===== src/rtl/core_pkg.sv =====
`default_nettype none
// ============================================================================
// Module      : core_pkg
// Description : Shared widths, iop field layout and step-vector encoding
//               for the decode -> schedule -> execute path.
// Revision    : 1.0 - initial release
// ============================================================================
package core_pkg;

    localparam int c_IOP_W  = 32;
    localparam int c_STEP_W = 3;

    // Field positions inside an iop
    localparam int c_IOP_AGU_MSB = 30;
    localparam int c_IOP_AGU_LSB = 24;
    localparam int c_IOP_ALU_MSB = 23;
    localparam int c_IOP_ALU_LSB = 5;
    localparam int c_IOP_MEM_MSB = 4;
    localparam int c_IOP_MEM_LSB = 3;

    // Step-vector bit meanings
    localparam int c_STEP_VALID_BIT  = 2;
    localparam int c_STEP_DIRECT_BIT = 1;
    localparam int c_STEP_AGU_BIT    = 0;

    typedef struct packed {
        logic        spare;
        logic [6:0]  agu;
        logic [18:0] alu;
        logic [1:0]  mem;
        logic [2:0]  rsvd;
    } iop_fields_t;

    typedef struct packed {
        logic valid;
        logic direct;
        logic agu;
    } step_t;

    // An all-zero remaining step vector means the iop is finished
    function automatic logic step_done(input logic [c_STEP_W-1:0] step);
        return (step == '0);
    endfunction

endpackage : core_pkg
`default_nettype wire


===== src/rtl/sched_queue_if.sv =====
`default_nettype none
// ============================================================================
// Module      : sched_queue_if
// Description : Decode-side push, execute-side head/ack and status signals
//               of the scheduling queue.
// Revision    : 1.0 - initial release
// ============================================================================
interface sched_queue_if
    import core_pkg::*;
#(
    parameter int DEPTH  = 4,
    parameter int IOP_W  = c_IOP_W,
    parameter int STEP_W = c_STEP_W
);
    localparam int c_CNT_W = $clog2(DEPTH) + 1;

    logic               id_feed;
    logic [IOP_W-1:0]   id_iop;
    logic [STEP_W-1:0]  id_iop_init;
    logic               flush;
    logic               hold;
    logic               sq_valid;
    logic [IOP_W-1:0]   sq_iop;
    logic [STEP_W-1:0]  sq_step;
    logic               ex_ack;
    logic [STEP_W-1:0]  ex_next_step;
    logic [c_CNT_W-1:0] sq_count;
    logic               sq_ovf;

    modport master (
        output id_feed, id_iop, id_iop_init, flush, ex_ack, ex_next_step,
        input  hold, sq_valid, sq_iop, sq_step, sq_count, sq_ovf
    );

    modport slave (
        input  id_feed, id_iop, id_iop_init, flush, ex_ack, ex_next_step,
        output hold, sq_valid, sq_iop, sq_step, sq_count, sq_ovf
    );

endinterface : sched_queue_if
`default_nettype wire


===== src/rtl/sq_store.sv =====
`default_nettype none
// ============================================================================
// Module      : sq_store
// Description : Entry storage for the scheduling queue: one write port, one
//               step-field update port and an asynchronous read port.
// Revision    : 1.0 - initial release
// ============================================================================
module sq_store
    import core_pkg::*;
#(
    parameter  int DEPTH   = 4,
    parameter  int IOP_W   = c_IOP_W,
    parameter  int STEP_W  = c_STEP_W,
    localparam int c_PTR_W = $clog2(DEPTH),
    localparam int c_ENT_W = IOP_W + STEP_W
) (
    input  wire logic               clk,
    input  wire logic               wr_en,
    input  wire logic [c_PTR_W-1:0] wr_addr,
    input  wire logic [c_ENT_W-1:0] wr_data,
    input  wire logic               upd_en,
    input  wire logic [c_PTR_W-1:0] upd_addr,
    input  wire logic [STEP_W-1:0]  upd_step,
    input  wire logic [c_PTR_W-1:0] rd_addr,
    output logic      [c_ENT_W-1:0] rd_data
);

    logic [DEPTH-1:0][c_ENT_W-1:0] w_rows;

    // Contents need no reset: the queue never presents an entry it has not written.
    for (genvar i = 0; i < DEPTH; i++) begin : g_entry
        logic [c_ENT_W-1:0] r_row;

        always_ff @(posedge clk) begin
            if (wr_en && (wr_addr == c_PTR_W'(i))) begin
                r_row <= wr_data;
            end else if (upd_en && (upd_addr == c_PTR_W'(i))) begin
                r_row <= {r_row[c_ENT_W-1:STEP_W], upd_step};
            end
        end

        assign w_rows[i] = r_row;
    end

    assign rd_data = w_rows[rd_addr];

endmodule : sq_store
`default_nettype wire


===== src/rtl/sched_queue.sv =====
`default_nettype none
// ============================================================================
// Module      : sched_queue
// Description : In-order scheduling queue between decode and execute; retires
//               the head once its step vector reaches zero.
// Revision    : 1.0 - initial release
// ============================================================================
module sched_queue
    import core_pkg::*;
#(
    parameter int DEPTH  = 4,
    parameter int IOP_W  = c_IOP_W,
    parameter int STEP_W = c_STEP_W
) (
    input wire logic    clk,
    input wire logic    a_rst,
    sched_queue_if.slave sq
);

    localparam int                 c_PTR_W = $clog2(DEPTH);
    localparam int                 c_CNT_W = c_PTR_W + 1;
    localparam int                 c_ENT_W = IOP_W + STEP_W;
    localparam logic [c_CNT_W-1:0] c_FULL  = c_CNT_W'(DEPTH);

    logic [c_PTR_W-1:0] r_rd_ptr;
    logic [c_PTR_W-1:0] r_wr_ptr;
    logic [c_CNT_W-1:0] r_count;
    logic               r_ovf;

    logic               w_hold;
    logic               w_valid;
    logic               w_push;
    logic               w_ack;
    logic               w_pop;
    logic               w_upd;
    logic [c_ENT_W-1:0] w_head;

    // hold must come from registered state only so decode never sees a loop
    assign w_hold  = (r_count == c_FULL);
    assign w_valid = (r_count != '0);

    assign w_push = sq.id_feed & ~w_hold & ~sq.flush;
    assign w_ack  = sq.ex_ack & w_valid & ~sq.flush;
    assign w_pop  = w_ack & step_done(sq.ex_next_step);
    assign w_upd  = w_ack & ~w_pop;

    always_ff @(posedge clk or negedge a_rst) begin
        if (!a_rst) begin
            r_rd_ptr <= '0;
            r_wr_ptr <= '0;
            r_count  <= '0;
        end else if (sq.flush) begin
            r_rd_ptr <= '0;
            r_wr_ptr <= '0;
            r_count  <= '0;
        end else begin
            if (w_push) begin
                r_wr_ptr <= r_wr_ptr + c_PTR_W'(1);
            end
            if (w_pop) begin
                r_rd_ptr <= r_rd_ptr + c_PTR_W'(1);
            end
            unique case ({w_push, w_pop})
                2'b10:   r_count <= r_count + c_CNT_W'(1);
                2'b01:   r_count <= r_count - c_CNT_W'(1);
                default: r_count <= r_count;
            endcase
        end
    end

    // Overflow is sticky and independent of flush
    always_ff @(posedge clk or negedge a_rst) begin
        if (!a_rst) begin
            r_ovf <= 1'b0;
        end else if (sq.id_feed && w_hold) begin
            r_ovf <= 1'b1;
        end
    end

    sq_store #(
        .DEPTH  (DEPTH),
        .IOP_W  (IOP_W),
        .STEP_W (STEP_W)
    ) u_store (
        .clk      (clk),
        .wr_en    (w_push),
        .wr_addr  (r_wr_ptr),
        .wr_data  ({sq.id_iop, sq.id_iop_init}),
        .upd_en   (w_upd),
        .upd_addr (r_rd_ptr),
        .upd_step (sq.ex_next_step),
        .rd_addr  (r_rd_ptr),
        .rd_data  (w_head)
    );

    assign sq.hold     = w_hold;
    assign sq.sq_valid = w_valid;
    assign sq.sq_iop   = w_valid ? w_head[c_ENT_W-1:STEP_W] : '0;
    assign sq.sq_step  = w_valid ? w_head[STEP_W-1:0]       : '0;
    assign sq.sq_count = r_count;
    assign sq.sq_ovf   = r_ovf;

endmodule : sched_queue
`default_nettype wire

===== src/flat_wrapper.sv =====
// flat-port wrapper written by rule: the top's interface ports become plain ports
module sched_queue_flat import core_pkg::*;
#(
    parameter int DEPTH  = 4,
    parameter int IOP_W  = c_IOP_W,
    parameter int STEP_W = c_STEP_W
)
  (clk, a_rst, sq_id_feed, sq_id_iop, sq_id_iop_init, sq_flush, sq_ex_ack, sq_ex_next_step, sq_hold, sq_sq_valid, sq_sq_iop, sq_sq_step, sq_sq_count, sq_sq_ovf);
  sched_queue_if #(.DEPTH(DEPTH), .IOP_W(IOP_W), .STEP_W(STEP_W)) sq_i ();
  input wire logic clk;
  input wire logic a_rst;
  input wire logic [$bits(sq_i.id_feed)-1:0] sq_id_feed;
  input wire logic [$bits(sq_i.id_iop)-1:0] sq_id_iop;
  input wire logic [$bits(sq_i.id_iop_init)-1:0] sq_id_iop_init;
  input wire logic [$bits(sq_i.flush)-1:0] sq_flush;
  input wire logic [$bits(sq_i.ex_ack)-1:0] sq_ex_ack;
  input wire logic [$bits(sq_i.ex_next_step)-1:0] sq_ex_next_step;
  output wire logic [$bits(sq_i.hold)-1:0] sq_hold;
  output wire logic [$bits(sq_i.sq_valid)-1:0] sq_sq_valid;
  output wire logic [$bits(sq_i.sq_iop)-1:0] sq_sq_iop;
  output wire logic [$bits(sq_i.sq_step)-1:0] sq_sq_step;
  output wire logic [$bits(sq_i.sq_count)-1:0] sq_sq_count;
  output wire logic [$bits(sq_i.sq_ovf)-1:0] sq_sq_ovf;
  assign sq_i.id_feed = sq_id_feed;
  assign sq_i.id_iop = sq_id_iop;
  assign sq_i.id_iop_init = sq_id_iop_init;
  assign sq_i.flush = sq_flush;
  assign sq_i.ex_ack = sq_ex_ack;
  assign sq_i.ex_next_step = sq_ex_next_step;
  assign sq_hold = sq_i.hold;
  assign sq_sq_valid = sq_i.sq_valid;
  assign sq_sq_iop = sq_i.sq_iop;
  assign sq_sq_step = sq_i.sq_step;
  assign sq_sq_count = sq_i.sq_count;
  assign sq_sq_ovf = sq_i.sq_ovf;
  sched_queue #(.DEPTH(DEPTH), .IOP_W(IOP_W), .STEP_W(STEP_W)) u_core (.clk(clk), .a_rst(a_rst), .sq(sq_i));
endmodule

===== config.mk =====
export PLATFORM = ihp-sg13g2
export DESIGN_NAME = sched_queue_flat
export DESIGN_NICKNAME = d
export VERILOG_FILES = /design/src/rtl/core_pkg.sv /design/src/rtl/sched_queue_if.sv /design/src/rtl/sq_store.sv /design/src/rtl/sched_queue.sv /design/src/flat_wrapper.sv
export SDC_FILE = /design/constraint.sdc
export NUM_CORES = 1
export LEC_CHECK = 0
export BUFFER_PORTS_ARGS = -buffer_cell sg13g2_buf_2
export CORE_MARGIN = 20
export CORE_UTILIZATION = 49
export DETAILED_ROUTE_END_ITERATION = 10
export GPL_TIMING_DRIVEN = 0
export PLACE_DENSITY = 0.75
export SLEW_MARGIN = 15
export SYNTH_ARGS = -nofsm -noshare
export SYNTH_HDL_FRONTEND = slang
export SYNTH_SLANG_ARGS = --single-unit

===== constraint.sdc =====
create_clock -name clk -period 1.5 [get_ports clk]
set_input_delay 0.3 -clock clk [delete_from_list [all_inputs] [get_ports clk]]
set_output_delay 0.3 -clock clk [all_outputs]
set_load 0.05 [all_outputs]

==> flow_summary.toml, run 1 <==
[run_status]
status = "finished, violations left"
violations = "fanout limit, setup timing"

[place]
post-place-cells = 707
detailed_place_hpwl_um = 17300
portBuffers = 83
place.gp.congestion = 0.527

[sta]
final_hold_viol_count = 0
finClkSkew_ns = 0.00481
hold_ws_ns = 0.144
fin_tns_setup_ns = -1.60
fin_crit_ns = 1.59
drv_slew = 0
fanout_violations = 1
fmax_mhz = 628
relSlewSlack_pct = 79.0
setup_viol = 34
fin_ws_ns = -0.0921
finalCritPeriodShare_pct = 106
worst_pin_slew_ns = 0.527
rsz0062_at_grt = "yes"

[clocking]
root_buffer = "buf_8"
cts_tree = "done"
clock_path_buffers = 3
clock_sinks = 148
hold_buffers = 0
htree_num_levels = 5
clk_pin_slew_ns = 0.03
clkLatencyLatePin_ns = 0.37
cts_made_buffers = 49

[routing]
drtIter0Drc = 225
dr_wl_metal4_um = 385
dr_wl_metal3_um = 10400
vias = 4592
wl_metal2_um = 14300
drc = 0
drt.antenna.violating_nets = 0
firstDrtPassIters = 4
wirelength_um = 25000
vias_per_cell = 5.59
wire_per_inst_um = 30.4

[synth]
ys.flop_type = "dfrbpq_1"
syn_avg_cell_area_um2 = 28.0
synth-seq-cells = 148
seq_area_frac_synth_pct = 56.2
yosysWarnings = 1
synthCells = 460
syn_area_um2 = 12900
synth.distinct_cells = 33

[global_routing]
grt_pass1_wl_um = 35800
first_global_vias = 4886
antenna_found_initial = 0
use_metal4_pct = 0.0322
grt-ovfl-total = 0
grt.metal3_usage_pct = 12.1
grt_use_total_pct = 7.72
use_metal2_pct = 19.6
top_usage_layer = "Metal2"
grt_max_degree = 17

[critical_path]
cp.required_ns = 1.20
r2r-start = "u_core.sq.sq_count[0]"
crit_fanout = 7
worstPathArrival_ns = 1.29
rr_worst_depth = 11
critical_path_class = "reg -> out"
reg2reg_to = "u_core.u_store.g_entry[0].r_row[4]"
end_kind = "output port"
worstSetupStartpointType = "flop"
rrSetupSlack_ns = 0

[die]
core.rowCount = 42
n_tap_cell = 0
die_width_um = 202
fp.dieArea_um2 = 40900
core_um2 = 25700
start_util_pct = 50.2
io_pins = 84
die_h_um = 202

[cells_and_area]
postLayoutCoreUtil_pct = 71.8
fin_nets = 855
fin_cells = 822
num_antenna_cells = 0
layout-drive-gt1-share_pct = 29.4
area_delta_synth_final_pct = 42.9

[min_path]
min_to = "u_core.u_store.g_entry[2].r_row[8]"
min_path_cells = 2
min_path_type = "in -> reg"
hp-start = "sq_id_iop[5]"

[power]
p_per_area_nw_per_um2 = 778
leakage_nw = 660
ir_drop_uv = 7650

[run]
cap_violations = 0
==> power by group <==
group | switching [mW] | total, mW | internal [mW]
Combinational | 0.868 | 2.44 | 1.57
Sequential | 0.408 | 7.31 | 6.90
Clock | 1.40 | 4.58 | 3.18
Total | 2.68 | 14.3 | 11.7
==> cell usage in the layout (no fill, tap or decap), types with 4 or more instances in the layout <==
master | Yosys | final
mux2_1 | 148 | 148
dfrbpq_1 | 148 | 143
tiehi | 1 | 140
buf_8 | 12 | 94
buf_2 | 3 | 52
buf_1 | 8 | 47
buf_16 | 5 | 40
mux4_1 | 35 | 35
nor2b_2 | 0 | 29
inv_1 | 5 | 16
buf_4 | 4 | 10
nor2_1 | 9 | 9
nor2b_1 | 35 | 6
nand2_1 | 6 | 6
xnor2_1 | 5 | 5
dfrbpq_2 | 0 | 5
mux2_2 | 4 | 4
==> flip-flops by register name (all words and copies together), names as in the netlist <==
signal and flops:
u_core.sq.sq_count 3, u_core.r_rd_ptr 2, u_core.r_wr_ptr 2, u_core.sq.sq_ovf 1, u_core.u_store.g_entry.r_row 140
==> area by class of cell <==
cell class | instances | area (um2)
plain buffers | 27 | 787
clock buffers | 49 | 1500
clock inverters | 12 | 65.3
fillers | 990 | 7250
inverters | 5 | 39.9
multi-input cells | 274 | 5060
flip-flops and latches | 148 | 7260
tie cells | 140 | 1020
repair buffers | 167 | 2700
==> worst max-delay path, cell delays in order (launching register included) <==
cell and delay (ns):
dfrbpq_2 0.20, buf_16 0.09, buf_16 0.07, buf_1 0.08
buf_8 0.08, mux4_1 0.18, nor2b_2 0.11, buf_8 0.10
==> per-layer routing <==
| layer | vias up | share of wire [%] |
|---|---|---|
| Metal5 | - | 0.052 |
| Metal4 | 2 | 1.5 |
| Metal3 | 71 | 41 |
| Metal2 | 2104 | 57 |
| Metal1 | 2415 | - |
==> through the flow <==
stage	setup slack [ns]	area, um2	power [mW]
finish	-0.0921	18400	14.3
global route	-0.163	18400	14.8
CTS	-0.169	17600	14.2
detailed placement	-0.748	14800	9.20
global placement	-0.0938	14700	9.07
floorplan	0.0109	13900	8.66
==> cell usage after synthesis (4+ instances only) <==
master      n  area, um2
mux2_1    148       2690
mux2_2      4       79.8
dfrbpq_1  148       7250
buf_1       8       58.1
nor2b_1    35        318
nor2_1      9       65.3
mux4_1     35       1330
inv_1       5       27.2
buf_16      5        227
buf_4       4       58.1
nand2_1     6       43.5
buf_8      12        283
xnor2_1     5       72.6
==> cells by family after synthesis <==
| family | synth area share, % |
|---|---|
| simple gates | 5.44 |
| compound gates | 0.549 |
| xor+xnor | 0.675 |
| flops | 56.2 |
| other cells | 0.0563 |
| mux | 31.8 |
| buf+inv | 5.28 |
==> what timing repair did <==
| item | 4_1_cts | 5_1_grt |
|---|---|---|
| resized for setup | 175 | 59 |
| setup buffers | 13 | 47 |
| pin swaps | 2 | 5 |
| setup endpoints to repair | 132 | 129 |
==> worst max-delay path by stage <==
| stage | start | endpoint | slack (ns) | depth (start not counted) |
|---|---|---|---|---|
| after floorplan | u_core.r_rd_ptr[0] | sq_sq_iop[16] | 0.01 | 5 |
| after global placement | u_core.r_rd_ptr[0] | sq_sq_iop[25] | -0.09 | 6 |
| after detailed placement | u_core.r_rd_ptr[0] | sq_sq_iop[25] | -0.75 | 8 |
| after CTS | u_core.r_rd_ptr[0] | sq_sq_iop[11] | -0.17 | 7 |
| after global routing | u_core.r_rd_ptr[0] | sq_sq_iop[11] | -0.16 | 6 |
| final | u_core.r_rd_ptr[0] | sq_sq_iop[8] | -0.09 | 7 |
Note: power is estimated with default switching activity, not from simulation.
==> run 2, diff against run 1 <==
- MAX_ROUTING_LAYER: unset -> Metal4
==> flow_summary.toml, run 2 (synthesized netlist as in run 1, its figures left out) <==
[critical_path]
worstSetupStartpointType = "flop"
end_kind = "output port"
worstPathArrival_ns = 1.29
crit_start = "u_core.r_rd_ptr[0]"
rrSetupSlack_ns = 0.09
crit_fanout = 7
crit_path_max_incr_delay_ns = 0.21
cp.required_ns = 1.20
critical_path_class = "reg -> out"
endpoint = "sq_sq_iop[8]"
path_cells = "buf_16 -> buf_16 -> buf_1 -> buf_8 -> mux4_1 -> nor2b_2 -> buf_8"
reg2reg_to = "u_core.u_store.g_entry[2].r_row[3]"
slowest_stage = "dfrbpq_2"
r2r-start = "u_core.sq.sq_count[2]"
rr_worst_depth = 9

[die]
fp.dieArea_um2 = 40900
core.rowCount = 42
n_tap_cell = 0
io_pins = 84
start_util_pct = 50.2
core_um2 = 25700
die_h_um = 202
die_width_um = 202

[place]
portBuffers = 83
post-place-cells = 707
place.gp.congestion = 0.654
post_dp_cell_area_um2 = 14800
detailed_place_hpwl_um = 17300

[routing]
vias = 4453
dr_wl_metal3_um = 10100
drtIter0Drc = 176
wl_metal2_um = 13600
wire_per_inst_um = 30.1
wirelength_um = 24000
firstDrtPassIters = 4
dr_wl_metal4_um = 408
drt.antenna.violating_nets = 0
drc = 0
vias_per_cell = 5.58

[power]
p_per_area_nw_per_um2 = 792
power.share.switching_pct = 18.5
leakage_nw = 681
intPower_mw = 11.6
p_sw_mw = 2.63
p_clk_share_pct = 32.2
p_comb_share_pct = 16.4
ir_drop_uv = 6790
p_seq_share_pct = 51.4

[sta]
final_hold_viol_count = 0
rsz0062_at_grt = "yes"
setup_viol = 29
fmax_mhz = 629
finClkSkew_ns = 0.00528
fin_ws_ns = -0.0904
hold_ws_ns = 0.145
finalCritPeriodShare_pct = 106
fin_tns_setup_ns = -1.49
worst_pin_slew_ns = 0.486
fin_crit_ns = 1.59
relSlewSlack_pct = 80.6
fanout_violations = 1
drv_slew = 0

[min_path]
hp-start = "sq_id_iop[5]"
min_path_type = "in -> reg"

[clocking]
cts_made_buffers = 49
clk_pin_slew_ns = 0.03
clock_sinks = 148
clock_path_buffers = 3
hold_buffers = 0
root_buffer = "buf_8"
cts_tree = "done"
htree_num_levels = 5
clkLatencyLatePin_ns = 0.37

[cells_and_area]
final_common_cell = "mux2_1"
nFillCells = 1019
postLayoutCellArea_um2 = 17900
largest_register = "u_core.u_store.g_entry.r_row"
fin_cells = 798
postLayoutCoreUtil_pct = 69.9
layout_common_cells = "mux2_1 (148), dfrbpq_1 (143), tiehi (140), buf_8 (90), buf_2 (51)"
num_antenna_cells = 0
largest_reg_flops = 140
fin_nets = 831
layout-drive-gt1-share_pct = 29.7
area_delta_synth_final_pct = 39.1

[global_routing]
use_metal4_pct = 0.0322
grt-ovfl-total = 0
grt.metal3_usage_pct = 12.0
antenna_found_initial = 0
use_metal2_pct = 19.7
top_usage_layer = "Metal2"
grt_use_total_pct = 10.7
first_global_vias = 4891
grt_max_degree = 17
grt_pass1_wl_um = 35900

[run]
cap_violations = 0

[run_status]
status = "finished, violations left"
violations = "fanout limit, setup timing"
-- run 2: cell types whose count changed in the layout (fill, tap and decap cells not counted) --
cell,previous run,this run
buf_1,47,30
buf_16,40,32
buf_2,52,51
buf_4,10,16
buf_8,94,90
nor2b_1,6,4
nor2b_2,29,31
-- run 2: worst min-delay path by stage --
stage / endpoint / depth (start not counted)
final: u_core.u_store.g_entry[2].r_row[8] / 2
after global routing: u_core.u_store.g_entry[3].r_row[6] / 2
after CTS: u_core.u_store.g_entry[3].r_row[6] / 2
after detailed placement: u_core.sq.sq_ovf / 1
after global placement: u_core.sq.sq_ovf / 1
after floorplan: u_core.u_store.g_entry[1].r_row[10] / 1
-- run 2: metal layers --
layer | up-vias | share of wire (%)
Metal5 | - | 0
Metal2 | 2027 | 56
Metal3 | 58 | 42
Metal1 | 2368 | -
Metal4 | 0 | 1.7
-- run 2: power by group through the flow --
stage	Sequential (mW)	Combinational [mW]	Clock [mW]
2_1_floorplan	7.21	1.45	0
3_3_place_gp	7.28	1.78	0
3_5_place_dp	7.35	1.85	0
4_1_cts	7.31	2.26	4.62
5_1_grt	7.40	2.45	4.80
6_report	7.31	2.33	4.58
-- run 2: timing repair --
| action | 4_1_cts | 5_1_grt |
|---|---|---|
| setup buffers | 13 | 25 |
| gates resized for setup | 175 | 37 |
| pin swaps | 2 | 1 |
| setup endpoints to repair | 132 | 132 |
-- run 2: layout make-up --
class	instances	area [um2]	area share (%)
plain buffers	27	731	4.08
clock buffers	49	1500	8.38
clock inverters	12	65.3	0.364
inverters	5	39.9	0.223
multi-input cells	274	5070	28.3
flip-flops and latches	148	7260	40.5
tie cells	140	1020	5.66
repair buffers	143	2250	12.6
-- run 2: worst max-delay path: cells and delay by family (launching register included) --
family,cells,cell delay [ns]
muxes,1,0.18
DFF,1,0.21
buffers and inverters,5,0.42
and+or+nand+nor,1,0.11
-- run 2: metrics by stage --
step           setup WS [ns]  power (mW)
6_report             -0.0904        14.2
5_1_grt               -0.166        14.7
4_1_cts               -0.169        14.2
3_5_place_dp          -0.748        9.20
3_3_place_gp         -0.0938        9.07
2_1_floorplan         0.0109        8.66
==> run 3, diff against run 2 <==
- BUFFER_PORTS_ARGS: -buffer_cell sg13g2_buf_2 -> -buffer_cell sg13g2_buf_4
==> flow_summary.toml, run 3 (synthesized netlist as in run 1, its figures left out) <==
[run_status]
status = "finished, violations left"
violations = "fanout limit, setup timing"

[sta]
final_hold_viol_count = 0
fin_crit_ns = 1.59
fanout_violations = 1
fmax_mhz = 629
finClkSkew_ns = 0.00527
setup_viol = 29
rsz0062_at_grt = "yes"
drv_slew = 0
worst_pin_slew_ns = 0.293
fin_ws_ns = -0.0903
fin_tns_setup_ns = -1.66
relSlewSlack_pct = 88.3
finalCritPeriodShare_pct = 106

[clocking]
clock_sinks = 148
root_buffer = "buf_8"
cts_made_buffers = 49
htree_num_levels = 5
clk_pin_slew_ns = 0.03
clock_path_buffers = 3
cts_tree = "done"
clkLatencyLatePin_ns = 0.37
hold_buffers = 0

[critical_path]
rrSetupSlack_ns = 0.07
cp.depth = 6
worstSetupStartpointType = "flop"
crit_fanout = 8
rr_worst_depth = 10
reg2reg_to = "u_core.u_store.g_entry[3].r_row[6]"
critical_path_class = "reg -> out"
slowest_stage = "dfrbpq_2"
path_cells = "buf_16 -> buf_16 -> buf_16 -> mux4_1 -> nor2b_2 -> buf_8"
path_buf_inv = 4
r2r-start = "u_core.sq.sq_count[0]"
crit_top_cell = "buf_16"
cp.required_ns = 1.20
cp_top_family = "buffers and inverters"
worstPathArrival_ns = 1.29
crit_path_max_incr_delay_ns = 0.21
end_kind = "output port"
endpoint = "sq_sq_iop[25]"
crit_start = "u_core.r_rd_ptr[0]"

[die]
core.rowCount = 42
core_um2 = 25700
fp.dieArea_um2 = 40900
io_pins = 84
die_width_um = 202
die_h_um = 202
n_tap_cell = 0
start_util_pct = 50.2

[routing]
dr_wl_metal4_um = 370
vias_per_cell = 5.58
firstDrtPassIters = 4
drc = 0
vias = 4495
drtIter0Drc = 191
wirelength_um = 24400
dr_wl_metal3_um = 10300
wire_per_inst_um = 30.3
drt.antenna.violating_nets = 0
wl_metal2_um = 13800

[cells_and_area]
largest_reg_flops = 140
nFillCells = 998
multi_input_area_um2 = 5090
final_common_cell = "mux2_1"
ff_latch_area_um2 = 7260
largest_register = "u_core.u_store.g_entry.r_row"
layout_common_cells = "mux2_1 (148), dfrbpq_1 (143), tiehi (140), buf_8 (96), buf_4 (52)"
area_delta_synth_final_pct = 41.5
fin_nets = 838
fin_cells = 805
num_antenna_cells = 0
layout-drive-gt1-share_pct = 30.1

[power]
ir_drop_uv = 9200
p_per_area_nw_per_um2 = 781
leakage_nw = 664

[place]
detailed_place_hpwl_um = 17100
portBuffers = 83
post-place-cells = 707
place.gp.congestion = 0.651

[min_path]
min_path_type = "in -> reg"

[global_routing]
first_global_vias = 5041
grt_use_total_pct = 11.1
antenna_found_initial = 0
grt_pass1_wl_um = 37000
grt-ovfl-total = 0
grt_max_degree = 17

[run]
cap_violations = 0
## run 3: changes by cell type in the layout (fill, tap and decap cells not counted), moves of 2 or more
cell,before,now
nor2b_1,4,6
nor4_2,0,2
buf_4,16,52
buf_8,90,96
buf_2,51,14
buf_1,30,33
nor4_1,3,1
nor2b_2,31,29
## run 3: metal layers
| metal | global-route usage [%] | share of wire (%) | vias to the layer above |
|---|---|---|---|
| Metal1 | - | - | 2382 |
| Metal2 | 20.0 | 56 | 2043 |
| Metal3 | 12.7 | 42 | 70 |
| Metal4 | 0.0536 | 1.5 | 0 |
| Metal5 | - | 0 | - |
## run 3: worst min path at each step
stage | from | endpoint | slack, ns | cells past startpoint
floorplan | u_core.u_store.g_entry[1].r_row[10] | u_core.u_store.g_entry[1].r_row[10] | 0.30 | 1
global placement | u_core.sq.sq_ovf | u_core.sq.sq_ovf | 0.27 | 1
global route | sq_id_iop_init[1] | u_core.u_store.g_entry[3].r_row[1] | 0.10 | 2
finish | sq_id_iop[29] | u_core.u_store.g_entry[2].r_row[32] | 0.13 | 2
CTS | sq_id_iop[5] | u_core.u_store.g_entry[2].r_row[8] | 0.11 | 2
detailed placement | u_core.sq.sq_ovf | u_core.sq.sq_ovf | 0.28 | 1
## run 3: where the power goes
group	switching (mW)	internal, mW	total [mW]
registers	0.400	6.90	7.30
clock network	1.42	3.18	4.60
logic	0.837	1.51	2.35
## run 3: area by class of cell
type,count,share of cell area (%)
Inverter,5,0.159
Timing Repair Buffer,150,13.9
Multi-Input combinational cell,274,27.9
Clock inverter,12,0.358
Buffer,27,4.08
Tie cell,140,5.57
Sequential cell,148,39.8
Clock buffer,49,8.24
## run 3: per-stage QoR
| stage | hold slack [ns] | util (%) | worst slack [ns] | cell area (um2) | power, mW |
|---|---|---|---|---|---|
| 6_report | 0.133 | 71.1 | -0.0903 | 18300 | 14.3 |
| 5_1_grt | 0.102 | 71.1 | -0.175 | 18300 | 14.7 |
| 4_1_cts | 0.113 | 70.1 | -0.151 | 18000 | 14.3 |
| 3_5_place_dp | 0.280 | 59.5 | -0.735 | 15300 | 9.29 |
| 3_3_place_gp | 0.274 | 58.8 | -0.0900 | 15100 | 9.18 |
| 2_1_floorplan | 0.298 | - | 0.0109 | 13900 | 8.66 |
## run 3: repair_timing
item / CTS / global route
endpoints found under the setup margin: 132 / 90
setup buffers: 23 / 19
resized for setup: 148 / 22
pin swaps: 2 / 2
